===== src/rtl/uart_pkg.sv =====
// UART shared definitions: FSM encoding, oversample default, data width.
// Shared by the receive stage and the transmit rework.
package uart_pkg;

  localparam int OVS_DEFAULT = 16;
  localparam int DW          = 8;

  typedef enum logic [2:0] {
    IDLE   = 3'd0,
    START  = 3'd1,
    DATA   = 3'd2,
    PARITY = 3'd3,
    STOP   = 3'd4
  } state_t;

  // Parity check: data XOR parity bit must be 0 for even, 1 for odd.
  function automatic logic parity_err(
    input logic [DW-1:0] d,
    input logic          p,
    input logic          even
  );
    return (^d ^ p) != ~even;
  endfunction

endpackage


===== src/rtl/receive_rx_sync.sv =====
// Two-flop synchronizer for the serial line.
// Resets to 1 (idle) so reset never looks like a start bit.
module rx_sync (
  input  logic clk,
  input  logic rst,
  input  logic d,
  output logic q
);

  logic s0;

  always_ff @(posedge clk or posedge rst) begin
    if (rst) begin
      s0 <= 1'b1;
      q  <= 1'b1;
    end else begin
      s0 <= d;
      q  <= s0;
    end
  end

endmodule


===== src/rtl/receive.sv =====
// UART receive stage: 16x oversampled frame recovery with
// receive buffer, data-ready and parity/framing/overrun status.
module receive
  import uart_pkg::*;
#(
  parameter int OVS = OVS_DEFAULT
) (
  input  logic          br,
  input  logic          rst,
  input  logic          rx,
  input  logic          pen,
  input  logic          eps,
  input  logic          rd,
  output logic [DW-1:0] rbr,
  output logic          dr,
  output logic          pe,
  output logic          fe,
  output logic          oe
);

  localparam int TW = $clog2(OVS);
  localparam logic [TW-1:0] TMID = TW'(OVS / 2 - 1);
  localparam logic [TW-1:0] TEND = TW'(OVS - 1);

  logic          line;
  state_t        state;
  logic [TW-1:0] tick;
  logic [2:0]    bitn;
  logic [DW-1:0] sr;
  logic          pen_q;
  logic          eps_q;
  logic          perr;

  rx_sync u_sync (
    .clk (br),
    .rst (rst),
    .d   (rx),
    .q   (line)
  );

  always_ff @(posedge br or posedge rst) begin
    if (rst) begin
      state <= IDLE;
      tick  <= '0;
      bitn  <= '0;
      sr    <= '0;
      pen_q <= 1'b0;
      eps_q <= 1'b0;
      perr  <= 1'b0;
      rbr   <= '0;
      dr    <= 1'b0;
      pe    <= 1'b0;
      fe    <= 1'b0;
      oe    <= 1'b0;
    end else begin
      // A read clears status; a commit in the same cycle overrides below.
      if (rd) begin
        dr <= 1'b0;
        pe <= 1'b0;
        fe <= 1'b0;
        oe <= 1'b0;
      end
      unique case (state)
        IDLE: begin
          if (!line) begin
            state <= START;
            tick  <= '0;
          end
        end
        START: begin
          if (tick == TMID) begin
            tick <= '0;
            if (!line) begin
              state <= DATA;
              bitn  <= '0;
              pen_q <= pen;
              eps_q <= eps;
              perr  <= 1'b0;
            end else begin
              state <= IDLE;
            end
          end else begin
            tick <= tick + 1'b1;
          end
        end
        DATA: begin
          if (tick == TEND) begin
            tick <= '0;
            sr   <= {line, sr[DW-1:1]};
            bitn <= bitn + 3'd1;
            if (bitn == 3'd7) begin
              state <= pen_q ? PARITY : STOP;
            end
          end else begin
            tick <= tick + 1'b1;
          end
        end
        PARITY: begin
          if (tick == TEND) begin
            tick  <= '0;
            perr  <= parity_err(sr, line, eps_q);
            state <= STOP;
          end else begin
            tick <= tick + 1'b1;
          end
        end
        STOP: begin
          if (tick == TEND) begin
            tick  <= '0;
            state <= IDLE;
            if (!dr || rd) begin
              rbr <= sr;
              pe  <= perr;
              fe  <= ~line;
              dr  <= 1'b1;
            end else begin
              oe <= 1'b1;
            end
          end else begin
            tick <= tick + 1'b1;
          end
        end
        default: state <= IDLE;
      endcase
    end
  end

endmodule


===== config.mk =====
export PLATFORM = asap7
export DESIGN_NAME = receive
export DESIGN_NICKNAME = d
export VERILOG_FILES = /design/src/rtl/uart_pkg.sv /design/src/rtl/receive_rx_sync.sv /design/src/rtl/receive.sv
export SDC_FILE = /design/constraint.sdc
export NUM_CORES = 1
export LEC_CHECK = 0
export BUFFER_PORTS_ARGS = -buffer_cell BUFx2_ASAP7_75t_R
export CAP_MARGIN = 20
export CORE_UTILIZATION = 28
export CORNER = TC
export CTS_CLUSTER_DIAMETER = 10
export CTS_CLUSTER_SIZE = 8
export DETAILED_ROUTE_END_ITERATION = 8
export PLACE_DENSITY_LB_ADDON = 0.2
export REMOVE_ABC_BUFFERS = 1
export SLEW_MARGIN = 20
export SYNTH_ARGS = -nofsm -noshare
export SYNTH_HDL_FRONTEND = slang
export SYNTH_SLANG_ARGS = --single-unit

===== constraint.sdc =====
# times in ps, capacitances in fF
create_clock -name br -period 350 [get_ports br]
set_clock_uncertainty 5 [all_clocks]
set_input_delay 35 -clock br [delete_from_list [all_inputs] [get_ports br]]
set_output_delay 35 -clock br [all_outputs]
set_load 1 [all_outputs]

# ---- After elaboration in Yosys (flattened, before gate mapping)
# Index checks and enable logic that the tools add are counted.
dict set report totals {
  ff_bits 35
  latch_bits 0
  ram_bits 0
  romBits 0
  input_bits 6
  out_inout_bits 12
  memories 0
}
dict set report classes {
  addsub 2
  multipliers 0
  n_div 0
  order_cmp 0
  eq_ne 15
  shift 0
  n_mux 37
  n_bitwise 3
  reduce_logical 15
}
# op count
set op_table {}
lappend op_table {{two-way mux 3 bit} 10}
lappend op_table {{two-way mux 1 bit} 19}
lappend op_table {{case mux 3 bit (5 select lines)} 1}
lappend op_table {{!= test 2 bit (second input constant)} 7}
lappend op_table {{two-way mux 4 bit} 3}
lappend op_table {{case mux 4 bit (3 select lines)} 1}
lappend op_table {{AND reduction 4 bit} 2}
lappend op_table {{parity 8 bit} 1}
lappend op_table {{equality test 3 x 2 -> 1 bit (second input constant)} 2}
lappend op_table {{equality test 3 bit (second input constant)} 2}
lappend op_table {{case mux 3 bit (2 select lines)} 1}
lappend op_table {{AND reduction 3 bit} 2}
lappend op_table {{AND reduction 6 bit} 1}
lappend op_table {{adder 4 x 1 -> 4 bit (second input constant)} 1}
lappend op_table {{equality test 4 x 3 -> 1 bit (second input constant)} 1}
lappend op_table {{equality test 4 bit (second input constant)} 1}
lappend op_table {{AND reduction 2 bit} 2}
lappend op_table {{nonzero test 2 bit} 2}
lappend op_table {{adder 3 x 1 -> 3 bit (second input constant)} 1}
lappend op_table {{equality test 3 x 1 -> 1 bit (second input constant)} 1}
lappend op_table {{logical NOT 3 bit} 1}
lappend op_table {{nonzero test 3 bit} 1}
lappend op_table {{OR reduction 3 bit} 1}
lappend op_table {{two-way mux 2 bit} 1}
lappend op_table {{6 further kinds} 7}

# ---- Longest topological paths before layout
# Gate-level depths: netlist of run 1.
dict set report logic_depth {
  word_depth 5
  mapped_depth 7
}

# ---- Cells and area by module
# From an unflattened synthesis of run 1, not the netlist that was laid out.
dict set report unflattened {
  cells_unflattened 190
  area_unflattened_um2 28.066
}
# mod n_inst cells_per_inst area_per_inst_um2 seq_area_each_um2
set modules_own_cells {}
lappend modules_own_cells {receive 1 184 27.046 12.510}
lappend modules_own_cells {rx_sync 1 6 1.021 0.758}

# ---- Worst setup path before layout of run 1
# No wires, ideal clock.
dict set report synth_path {
  kind {reg2reg}
  start {register tick[0]}
  end {register sr[7]}
  setup_ps 18.8
  arrival_time_ps 240.2
  required_time_ps 326.2
  path_slack_ps 86.0
  path_stages_with_launch 8
  n_path_buf 3
  period_less_slack_ps 264.0
  cell_sequence {DFFASRHQNx1 > BUFx6f > OR4x1 > OR3x1 > BUFx6f > BUFx6f > NAND2x1 > OA21x2}
}
dict set report synth_via {
  elab_chain_cells 2
}
# item line
set synth_lines {}
lappend synth_lines {{start, declared} receive.sv:27} ;# logic [TW-1:0] tick;
lappend synth_lines {{start signal, assigned} receive.sv:83} ;# tick <= tick + 1'b1;
lappend synth_lines {{start signal, assigned} receive.sv:95} ;# tick <= tick + 1'b1;
lappend synth_lines {{start signal, assigned} receive.sv:104} ;# tick <= tick + 1'b1;
lappend synth_lines {{equality test 4 bit} receive.sv:87} ;# if (tick == TEND) begin
lappend synth_lines {{AND reduction 2 bit (no line)} -}
lappend synth_lines {{end signal, assigned} receive.sv:89} ;# sr <= {line, sr[DW-1:1]};
lappend synth_lines {{end, declared} receive.sv:29} ;# logic [DW-1:0] sr;
# No other way between the ends.
# A chain may end at the register's enable or synchronous reset.

# ---- Final worst setup path of run 1
dict set report layout_path {
  start {register tick[2]}
  end {register bitn[0]}
}
dict set report layout_via {
  elab_chain_cells 3
}
# item line
set layout_lines {}
lappend layout_lines {{equality test 4 bit / equality test 4 x 3 -> 1 bit (equally long branches)} {receive.sv:87, receive.sv:71}}
lappend layout_lines {{!= test 2 bit (no line)} -}
lappend layout_lines {{AND reduction 4 bit (no line) *} -}
lappend layout_lines {{end signal, assigned} receive.sv:90} ;# bitn <= bitn + 3'd1;
lappend layout_lines {{end, declared} receive.sv:28} ;# logic [2:0] bitn;
# Mark *: on every way between the ends. The rest lies on a longest branch, timed or not.

==> results.sh, run 1 <==
export IMPL_seqPwrFrac_pct=34.6
export IMPL_yosysTopAreaCellShare_pct=46.17
export IMPL_synthSimpleGateAreaFrac_pct=18.32
export IMPL_timing_final_hold_violations=0
export IMPL_firstDrtPassIters=3
export IMPL_drc=0
export IMPL_sw_frac_of_total_pct=38.42
export IMPL_intPower_mw=0.3286
export IMPL_core_area_um2=100.9
export IMPL_fp_dieW_um=12.13
export IMPL_setup_ws_ps=49.68
export IMPL_crit_arrival_ps=333
export IMPL_synthTopCellsByArea="DFFASRHQNx1, OA21x2, OR3x1, XNOR2x2, NAND2x1"
export IMPL_p_per_area_nw_per_um2=15500
export IMPL_syn_inst=199
export IMPL_syn_area_per_cell_um2=0.1444
export IMPL_io_buffers=17
export IMPL_synthArstFlopShare_pct=100.0
export IMPL_area_delta_synth_final_pct=19.79
export IMPL_nNetsFinal=265
export IMPL_ff2ff_setup_slack_ps=50
export IMPL_max_freq_mhz=3330
export IMPL_end_kind="register"
export IMPL_die_height_um=12.13
export IMPL_viasPerCell=5.563
export IMPL_finalMaxSlewViolations=0
export IMPL_status="finished, final reports clean"
export IMPL_cts_max_path_buffers=2
export IMPL_path_clk_slew_ps=35
export IMPL_timing_rr_start="tick[2]"
export IMPL_post_synth_top_area_cell="DFFASRHQNx1"
export IMPL_grt_ovfl_total=0
export IMPL_synth_compound_area_share_pct=20.65
export IMPL_cp_required_ps=383
export IMPL_combPwrFrac_pct=51.7
export IMPL_cts_sinks=35
export IMPL_routabilityCongestion=0.5072
export IMPL_pwr_share_clk_pct=13.7
export IMPL_instances_no_fill=334
export IMPL_numCtsBuffers=5
export IMPL_cts_tree="done"
export IMPL_crit_end="bitn[0]"
export IMPL_timing_hold_ws_ps=4.236
export IMPL_grt_usage_pct=4.224
export IMPL_ys_ff_latch=35
export IMPL_ir_drop_mv=3.108
export IMPL_min_period_ps=300.3
export IMPL_tightest_slew_ps=113.7
export IMPL_clkLatencyLatePin_ps=55
export IMPL_finalInstanceArea_um2=34.42
export IMPL_vias=1858
export IMPL_hpwl_um=353.3
export IMPL_r2r_end="bitn[0]"
export IMPL_die_area_um2=147.1
export IMPL_crit_path_start="tick[2]"
export IMPL_drive_above_1_share_pct=33.85
export IMPL_cts_setup_buffers=0
export IMPL_synthXorXnorAreaFrac_pct=6.139
export IMPL_cp_start_kind="register"
export IMPL_wl_per_cell_um=1.431
export IMPL_placed_cell_area_um2=33.24
export IMPL_path_class="register to register"
export IMPL_synth_comb_area_leader="compound AO/OA/AOI/OAI gates"
export IMPL_reg2regPathDepth=5
export IMPL_dp_cells=320
export IMPL_row_count=37
export IMPL_synth_fa_ha_area_share_pct=0
export IMPL_holdCritPathClass="input pin to register"
export IMPL_relSlewSlack_pct=64.48
export IMPL_fin_setup_tns_ps=0
export IMPL_yosysSeqAreaShare_pct=46.17
export IMPL_grt_pass1_vias=1710
export IMPL_fin_crit_sh_pct=85.81
export IMPL_synth_cell_area_um2=28.74
export IMPL_grt_max_degree=36
export IMPL_n_antenna_cell=0
export IMPL_place_worst_setup_slack_ps=57.54
export IMPL_switchingPower_mw=0.2050
export IMPL_rsz0062_at_grt="no"
export IMPL_setup_viol=0
export IMPL_synth_cell_types=29
export IMPL_initial_core_util_pct=28.49
export IMPL_yosysWarnings=1
export IMPL_cts_max_level=2
export IMPL_worstPathMaxFanout=11
export IMPL_drt_first_iter_violations=66
export IMPL_wl_um=478
export IMPL_fin_util_pct=34.12
export IMPL_grt_pass1_wl_um=808
export IMPL_cap_violations=0
export IMPL_ant_nets=0
export IMPL_ios=18
export IMPL_synthTopCellsByCount="DFFASRHQNx1, INVx1, OA21x2"
export IMPL_p_total_mw=0.5336
export IMPL_synth_most_common_cell="DFFASRHQNx1"
export IMPL_synth_flop_cell="DFFASRHQNx1"
export IMPL_clockRootBuffer="BUFx2"
export IMPL_leakage_nw=22.69
## power by group through the flow
| stage | Combinational (mW) | Sequential (mW) | Clock [mW] |
|---|---|---|---|
| floorplan | 0.218 | 0.194 | 0 |
| global placement | 0.276 | 0.188 | 0 |
| detailed placement | 0.275 | 0.188 | 0 |
| CTS | 0.277 | 0.185 | 0.0756 |
| global route | 0.290 | 0.188 | 0.0782 |
| finish | 0.276 | 0.185 | 0.0733 |
## registers in the layout, summed over array words and instances, names as in the netlist
| name | flops |
|---|---|
| pe | 1 |
| oe | 1 |
| rbr | 8 |
| sr | 8 |
| state | 3 |
| tick | 4 |
| bitn | 3 |
| eps_q | 1 |
| fe | 1 |
| u_sync.q | 1 |
| pen_q | 1 |
| u_sync.s0 | 1 |
| perr | 1 |
| dr | 1 |
## cell usage in the layout (no fill, tap or decap), drive strengths merged
master	n
DFFASRHQN	35
OR2	1
AO211	1
AOI21	3
AO221	1
OA21	29
OAI21	10
AO21	4
OAI22	1
XOR2	1
NOR3	1
OR4	3
AND2	2
BUF	37
AND3	7
XNOR2	10
AO31	1
INV	31
AND4	2
OA211	3
NAND2	17
OR3	19
AND5	1
NOR2	5
TIEHI	35
## worst min-delay path by stage
stage	startpoint	endpoint	slack, ps	cells past startpoint
after floorplan	rx	u_sync.s0	20	0
after global placement	rx	u_sync.s0	35	1
after detailed placement	rx	u_sync.s0	36	1
after CTS	rx	u_sync.s0	2	3
after global routing	rd	oe	2	3
final	rd	dr	4	3
## layout make-up
| type | instances | area [um^2] |
|---|---|---|
| fillers | 513 | 66.46 |
| multi-input cells | 122 | 12.96 |
| inverters | 29 | 1.268 |
| well taps | 74 | 2.158 |
| repair buffers | 31 | 2.493 |
| clock buffers | 6 | 0.5686 |
| clock inverters | 2 | 0.1750 |
| flip-flops and latches | 35 | 13.27 |
| tie cells | 35 | 1.531 |
## logic make-up (layout without fill, tap and decap cells)
family          count (synthesis)  after routing
buf+inv                        41             68
flops                          35             35
other cells                     1             35
compound gates                 53             53
xor+xnor                       11             11
simple gates                   58             58
## repair_timing
action / 4_1_cts / 5_1_grt
hold buffers: 5 / 1
endpoints found under the setup margin: 0 / 0
endpoints found under the hold margin: 5 / 1
gates resized for setup: 0 / 0
## routing by layer
| layer | routed length (um) | share of wire [%] | up-vias | GRT usage (%) |
|---|---|---|---|---|
| M7 | 0 | 0 | - | 0 |
| M6 | 0 | 0 | 0 | 0 |
| M5 | 10 | 2.1 | 0 | 1.251 |
| M4 | 29 | 6.1 | 13 | 1.586 |
| M3 | 227 | 47 | 55 | 8.357 |
| M2 | 210 | 44 | 1050 | 9.523 |
| M1 | - | - | 740 | - |
## critical path, stage by stage (launching register included)
cell and delay [ps]:
DFFASRHQNx1 85, OR4x1 55, OR3x1 63, BUFx6f 39, NAND2x1 13, OA21x2 24
(Power assumes the default switching activity.)
==> run 2, diff against run 1 <==
Clock period 350 ps to 340 ps, I/O delays scaled along.
==> run 2 against run 1 <==
Effect of this change: die area stayed put; worst hold slack worse by 0.98 ps; critical endpoint is now state[0]; critical path type unchanged; sequential power is 3% higher; design area is 0.30% higher.
==> results.sh, run 2 (same netlist as run 1, synthesis figures left out) <==
export IMPL_area_delta_synth_final_pct=20.14
export IMPL_fin_crit_sh_pct=84.34
export IMPL_cp_start_kind="register"
export IMPL_die_area_um2=147.1
export IMPL_final_cell_mix="DFFASRHQNx1, TIEHIx1, BUFx2, INVx1, OA21x2"
export IMPL_cts_setup_buffers=0
export IMPL_p_per_area_nw_per_um2=15970
export IMPL_grt_max_degree=28
export IMPL_cts_sinks=35
export IMPL_holdCritPathClass="input pin to asynchronous set/reset pin"
export IMPL_drc=0
export IMPL_end_kind="register"
export IMPL_numCtsBuffers=5
export IMPL_ff2ff_setup_slack_ps=53
export IMPL_max_freq_mhz=3487
export IMPL_drt_first_iter_violations=99
export IMPL_path_clk_slew_ps=34
export IMPL_rsz0062_at_grt="no"
export IMPL_reg2regPathDepth=6
export IMPL_timing_rr_start="tick[0]"
export IMPL_r2r_end="state[0]"
export IMPL_status="finished, final reports clean"
export IMPL_grt_pass1_vias=1787
export IMPL_routabilityCongestion=0.4968
export IMPL_finalMaxSlewViolations=0
export IMPL_ctsResizeCount=0
export IMPL_row_count=37
export IMPL_hpwl_um=364
export IMPL_clockRootBuffer="BUFx2"
export IMPL_leakage_nw=22.55
export IMPL_n_antenna_cell=0
export IMPL_crit_end="state[0]"
export IMPL_grt_ovfl_total=0
export IMPL_cts_max_path_buffers=2
export IMPL_worstPathMaxFanout=8
export IMPL_crit_path_start="tick[0]"
export IMPL_nNetsFinal=268
export IMPL_core_area_um2=100.9
export IMPL_fp_dieW_um=12.13
export IMPL_grt_usage_pct=4.370
export IMPL_reg_top3="rbr x8, sr x8, tick x4"
export IMPL_wl_um=501
export IMPL_relSlewSlack_pct=66.57
export IMPL_drive_above_1_share_pct=34.60
export IMPL_ir_drop_mv=3.412
export IMPL_min_period_ps=286.8
export IMPL_die_height_um=12.13
export IMPL_crit_arrival_ps=315
export IMPL_cts_tree="done"
export IMPL_wl_per_cell_um=1.487
export IMPL_cp_required_ps=368
export IMPL_cap_violations=0
export IMPL_io_buffers=17
export IMPL_fin_setup_tns_ps=0
export IMPL_fill_cells=523
export IMPL_initial_core_util_pct=28.49
export IMPL_ios=18
export IMPL_setup_viol=0
export IMPL_fin_util_pct=34.22
export IMPL_vias=1932
export IMPL_path_class="register to register"
export IMPL_viasPerCell=5.733
export IMPL_ant_nets=0
export IMPL_cts_max_level=2
export IMPL_tightest_slew_ps=107.0
export IMPL_clkLatencyLatePin_ps=54
export IMPL_firstDrtPassIters=2
export IMPL_timing_final_hold_violations=0
export IMPL_grt_pass1_wl_um=833
-- run 2: stage by stage --
step / instances / worst slack [ps] / power (mW) / hold WS (ps) / cell area [um^2]
global placement: 321 / 57.31 / 0.4791 / 34.53 / 33.21
floorplan: 221 / 20.44 / 0.4250 / 18.62 / 29.03
finish: 337 / 53.23 / 0.5513 / 3.254 / 34.53
detailed placement: 321 / 60.11 / 0.4782 / 34.53 / 33.21
global route: 337 / 44.17 / 0.5742 / 1.946 / 34.53
CTS: 335 / 56.93 / 0.5548 / 0.7146 / 34.38
-- run 2: where the power goes --
group / leakage, nW / switching, mW / total (mW) / internal (mW)
sequential: 5.56 / 0.0399 / 0.190 / 0.150
combinational: 16.2 / 0.127 / 0.286 / 0.159
clock: 0.819 / 0.0437 / 0.0752 / 0.0315
-- run 2: cell type report --
| class | instances | area [um^2] | share of cell area [%] |
|---|---|---|---|
| Inverter | 29 | 1.268 | 3.674 |
| Clock buffer | 7 | 0.6415 | 1.858 |
| Tie cell | 35 | 1.531 | 4.434 |
| Multi-Input combinational cell | 122 | 12.96 | 37.54 |
| Sequential cell | 35 | 13.27 | 38.43 |
| Timing Repair Buffer | 34 | 2.610 | 7.559 |
| Clock inverter | 1 | 0.08748 | 0.2534 |
| Tap cell | 74 | 2.158 | 6.250 |
-- run 2: how the worst min path moves through the flow --
stage                     cells after the start  slack, ps  startpoint        end
final                                         3          3         rst   state[1]
after global routing                          3          2         rst      pen_q
after CTS                                     3        0.7          rd         dr
after detailed placement                      1         35          rx  u_sync.s0
after global placement                        1         35          rx  u_sync.s0
after floorplan                               0         19          rx  u_sync.s0
-- run 2: what timing repair did --
action	in CTS	in global routing
endpoints found under the setup margin	0	0
hold buffers	6	2
hold endpoints to repair	13	2
-- run 2: worst max-delay path, cell delays in order (launching register included) --
cell,delay [ps]
DFFASRHQNx1,69
BUFx3,33
OR3x1,45
AO211x2,29
OA211x2,41
OR3x1,35
OAI21x1,9
-- run 2: per-layer routing --
layer | global-route usage, % | wire [um]
M2 | 10.27 | 212
M4 | 1.586 | 32
M6 | 0 | 0
M3 | 8.378 | 246
M5 | 1.251 | 10
M7 | 0 | 0
==> run 3, diff against run 2 <==
Settings changed: ABC_AREA from default to 1.
Clock period 340 ps to 280 ps, I/O delays scaled along.
==> run 3 against run 2 <==
Effect of this change: global-route usage fell by 0.27 points; register-to-register slack got worse by 39 ps; worst hold slack improved by 6.4 ps; synthesized cell count rose by 10%; largest power group unchanged; via count fell by 6.0%; setup slack got worse by 39 ps; sequential cell count did not move; total power rose by 13%; core utilization rose by 0.082 points; first-iteration DRC count fell by 78%; design area rose by 5.2%.
==> results.sh, run 3 <==
export IMPL_path_class="register to register"
export IMPL_nNetsFinal=291
export IMPL_synthSimpleGateAreaFrac_pct=25.22
export IMPL_ant_nets=0
export IMPL_p_per_area_nw_per_um2=17180
export IMPL_synth_cell_area_um2=29.95
export IMPL_yosysWarnings=1
export IMPL_final_cell_mix="INVx1, DFFASRHQNx1, TIEHIx1, NOR2x1, BUFx2"
export IMPL_synthTopCellsByCount="INVx1, DFFASRHQNx1, NOR2x1"
export IMPL_area_delta_synth_final_pct=21.23
export IMPL_m4WireLength_um=26
export IMPL_place_worst_setup_slack_ps=12.62
export IMPL_n_antenna_cell=0
export IMPL_vias=1817
export IMPL_drive_above_1_share_pct=26.22
export IMPL_synthTopCellsByArea="DFFASRHQNx1, NOR2x1, AO21x1, INVx1, NAND2x1"
export IMPL_leakage_nw=25.96
export IMPL_tightest_slew_ps=129.8
export IMPL_synth_flop_cell="DFFASRHQNx1"
export IMPL_holdCritPathClass="input pin to asynchronous set/reset pin"
export IMPL_firstDrtPassIters=2
export IMPL_setup_ws_ps=14.51
export IMPL_relSlewSlack_pct=59.45
export IMPL_grt_ovfl_total=0
export IMPL_wl_m2_um=210
export IMPL_rsz0062_at_grt="no"
export IMPL_ios=18
export IMPL_cts_tree="done"
export IMPL_grt_pass1_wl_um=799
export IMPL_syn_area_per_cell_um2=0.1367
export IMPL_grt_pass1_vias=1781
export IMPL_yosysTopAreaCellShare_pct=44.30
export IMPL_drc=0
export IMPL_synth_fa_ha_area_share_pct=0
export IMPL_synth_comb_area_leader="simple AND/OR/NAND/NOR gates"
export IMPL_cts_sinks=35
export IMPL_routabilityCongestion=0.5174
export IMPL_max_freq_mhz=3767
export IMPL_numCtsBuffers=5
export IMPL_wl_um=469
export IMPL_grt_max_degree=23
export IMPL_min_period_ps=265.5
export IMPL_end_kind="register"
export IMPL_cp_start_kind="register"
export IMPL_fp_dieW_um=12.34
export IMPL_die_area_um2=152.3
export IMPL_core_area_um2=105.8
export IMPL_hpwl_um=361.4
export IMPL_fin_setup_tns_ps=0
export IMPL_finalMaxSlewViolations=0
export IMPL_clkLatencyLatePin_ps=53
export IMPL_placed_cell_area_um2=34.83
export IMPL_drt_first_iter_violations=22
export IMPL_final_common_cell="INVx1"
export IMPL_io_buffers=17
export IMPL_crit_arrival_ps=299
export IMPL_reg_top3="rbr x8, sr x8, tick x4"
export IMPL_post_synth_top_area_cell="DFFASRHQNx1"
export IMPL_timing_final_hold_violations=0
export IMPL_path_delay_family="flip-flops"
export IMPL_slowest_delay_ps=74
export IMPL_worstPathMaxFanout=20
export IMPL_grt_usage_pct=4.096
export IMPL_synth_most_common_cell="INVx1"
export IMPL_p_total_mw=0.6236
export IMPL_cts_max_path_buffers=2
export IMPL_synthArstFlopShare_pct=100.0
export IMPL_fin_crit_sh_pct=94.82
export IMPL_ys_ff_latch=35
export IMPL_path_clk_slew_ps=36
export IMPL_timing_hold_ws_ps=9.699
export IMPL_reg2regPathDepth=7
export IMPL_critPathBufInv=3
export IMPL_yosysSeqAreaShare_pct=44.30
export IMPL_wl_per_cell_um=1.296
export IMPL_status="finished, final reports clean"
export IMPL_syn_inst=219
export IMPL_crit_slowest_cell="DFFASRHQNx1"
export IMPL_cp_depth=7
export IMPL_setup_viol=0
export IMPL_cap_violations=0
export IMPL_finalInstanceArea_um2=36.30
export IMPL_cp_required_ps=314
export IMPL_row_count=38
export IMPL_synth_cell_types=28
export IMPL_synth_compound_area_share_pct=16.70
export IMPL_viasPerCell=5.019
export IMPL_synthXorXnorAreaFrac_pct=4.820
export IMPL_initial_core_util_pct=28.30
export IMPL_path_cells="INVx1 > NAND3x2 > INVx3 > AND3x1 > BUFx6f > NAND2x1 > OA21x2"
export IMPL_ir_drop_mv=4.296
export IMPL_wl_m3_um=219
export IMPL_cts_max_level=2
export IMPL_clockRootBuffer="BUFx2"
export IMPL_die_height_um=12.34
[run 3: worst min-delay path, delay by kind of cell]
kind	cells	cell delay, ps
buffers and inverters	3	81
[run 3: layout make-up]
| type | count | area (um^2) |
|---|---|---|
| tie cells | 35 | 1.531 |
| multi-input cells | 134 | 14.00 |
| fillers | 544 | 69.52 |
| inverters | 44 | 2.114 |
| well taps | 76 | 2.216 |
| repair buffers | 30 | 2.362 |
| clock buffers | 7 | 0.7436 |
| flip-flops and latches | 35 | 13.27 |
| clock inverters | 1 | 0.07290 |
[run 3: stage by stage]
| step | cells | util, % |
|---|---|---|
| floorplan | 248 | - |
| detailed placement | 345 | 32.92 |
| CTS | 361 | 34.24 |
| finish | 362 | 34.31 |
| global route | 362 | 34.31 |
| global placement | 345 | 32.92 |
[run 3: per-layer routing]
metal | share of wire [%] | up-vias | GRT usage, %
M1 | - | 766 | -
M2 | 45 | 991 | 9.307
M3 | 47 | 49 | 8.026
M4 | 5.5 | 11 | 1.376
M5 | 2.6 | 0 | 1.368
M6 | 0 | 0 | 0
M7 | 0 | - | 0
[run 3: power breakdown]
group          internal (mW)  leakage (nW)  total, mW  switching (mW)
clock network         0.0465         0.964     0.0984          0.0519
logic                  0.136          19.3      0.324           0.187
registers              0.162          5.66      0.202          0.0400
total                  0.344          26.0      0.624           0.279
[run 3: worst paths after layout]
| path | endpoint | slack, ps | start |
|---|---|---|---|
| worst max-delay path | rbr[6] | 15 | tick[3] |
| worst min-delay path | bitn[0] | 10 | rst |
| worst max register to register | rbr[6] | 15 | tick[3] |
| worst min register to register | u_sync.q | 40 | u_sync.s0 |
| max in group asynchronous | dr | 175 | rst |
| min in group br | dr | 12 | rd |
[run 3: cell families (layout without fill, tap and decap cells)]
family,count (synthesis),in the layout
other cells,1,35
buf+inv,49,82
flops,35,35
simple gates,76,76
xor+xnor,9,9
compound gates,49,49
[run 3: what timing repair did]
item	in CTS	in global routing
endpoints found under the hold margin	16	1
setup buffers	0	0
hold buffers	8	1
resized for setup	0	0
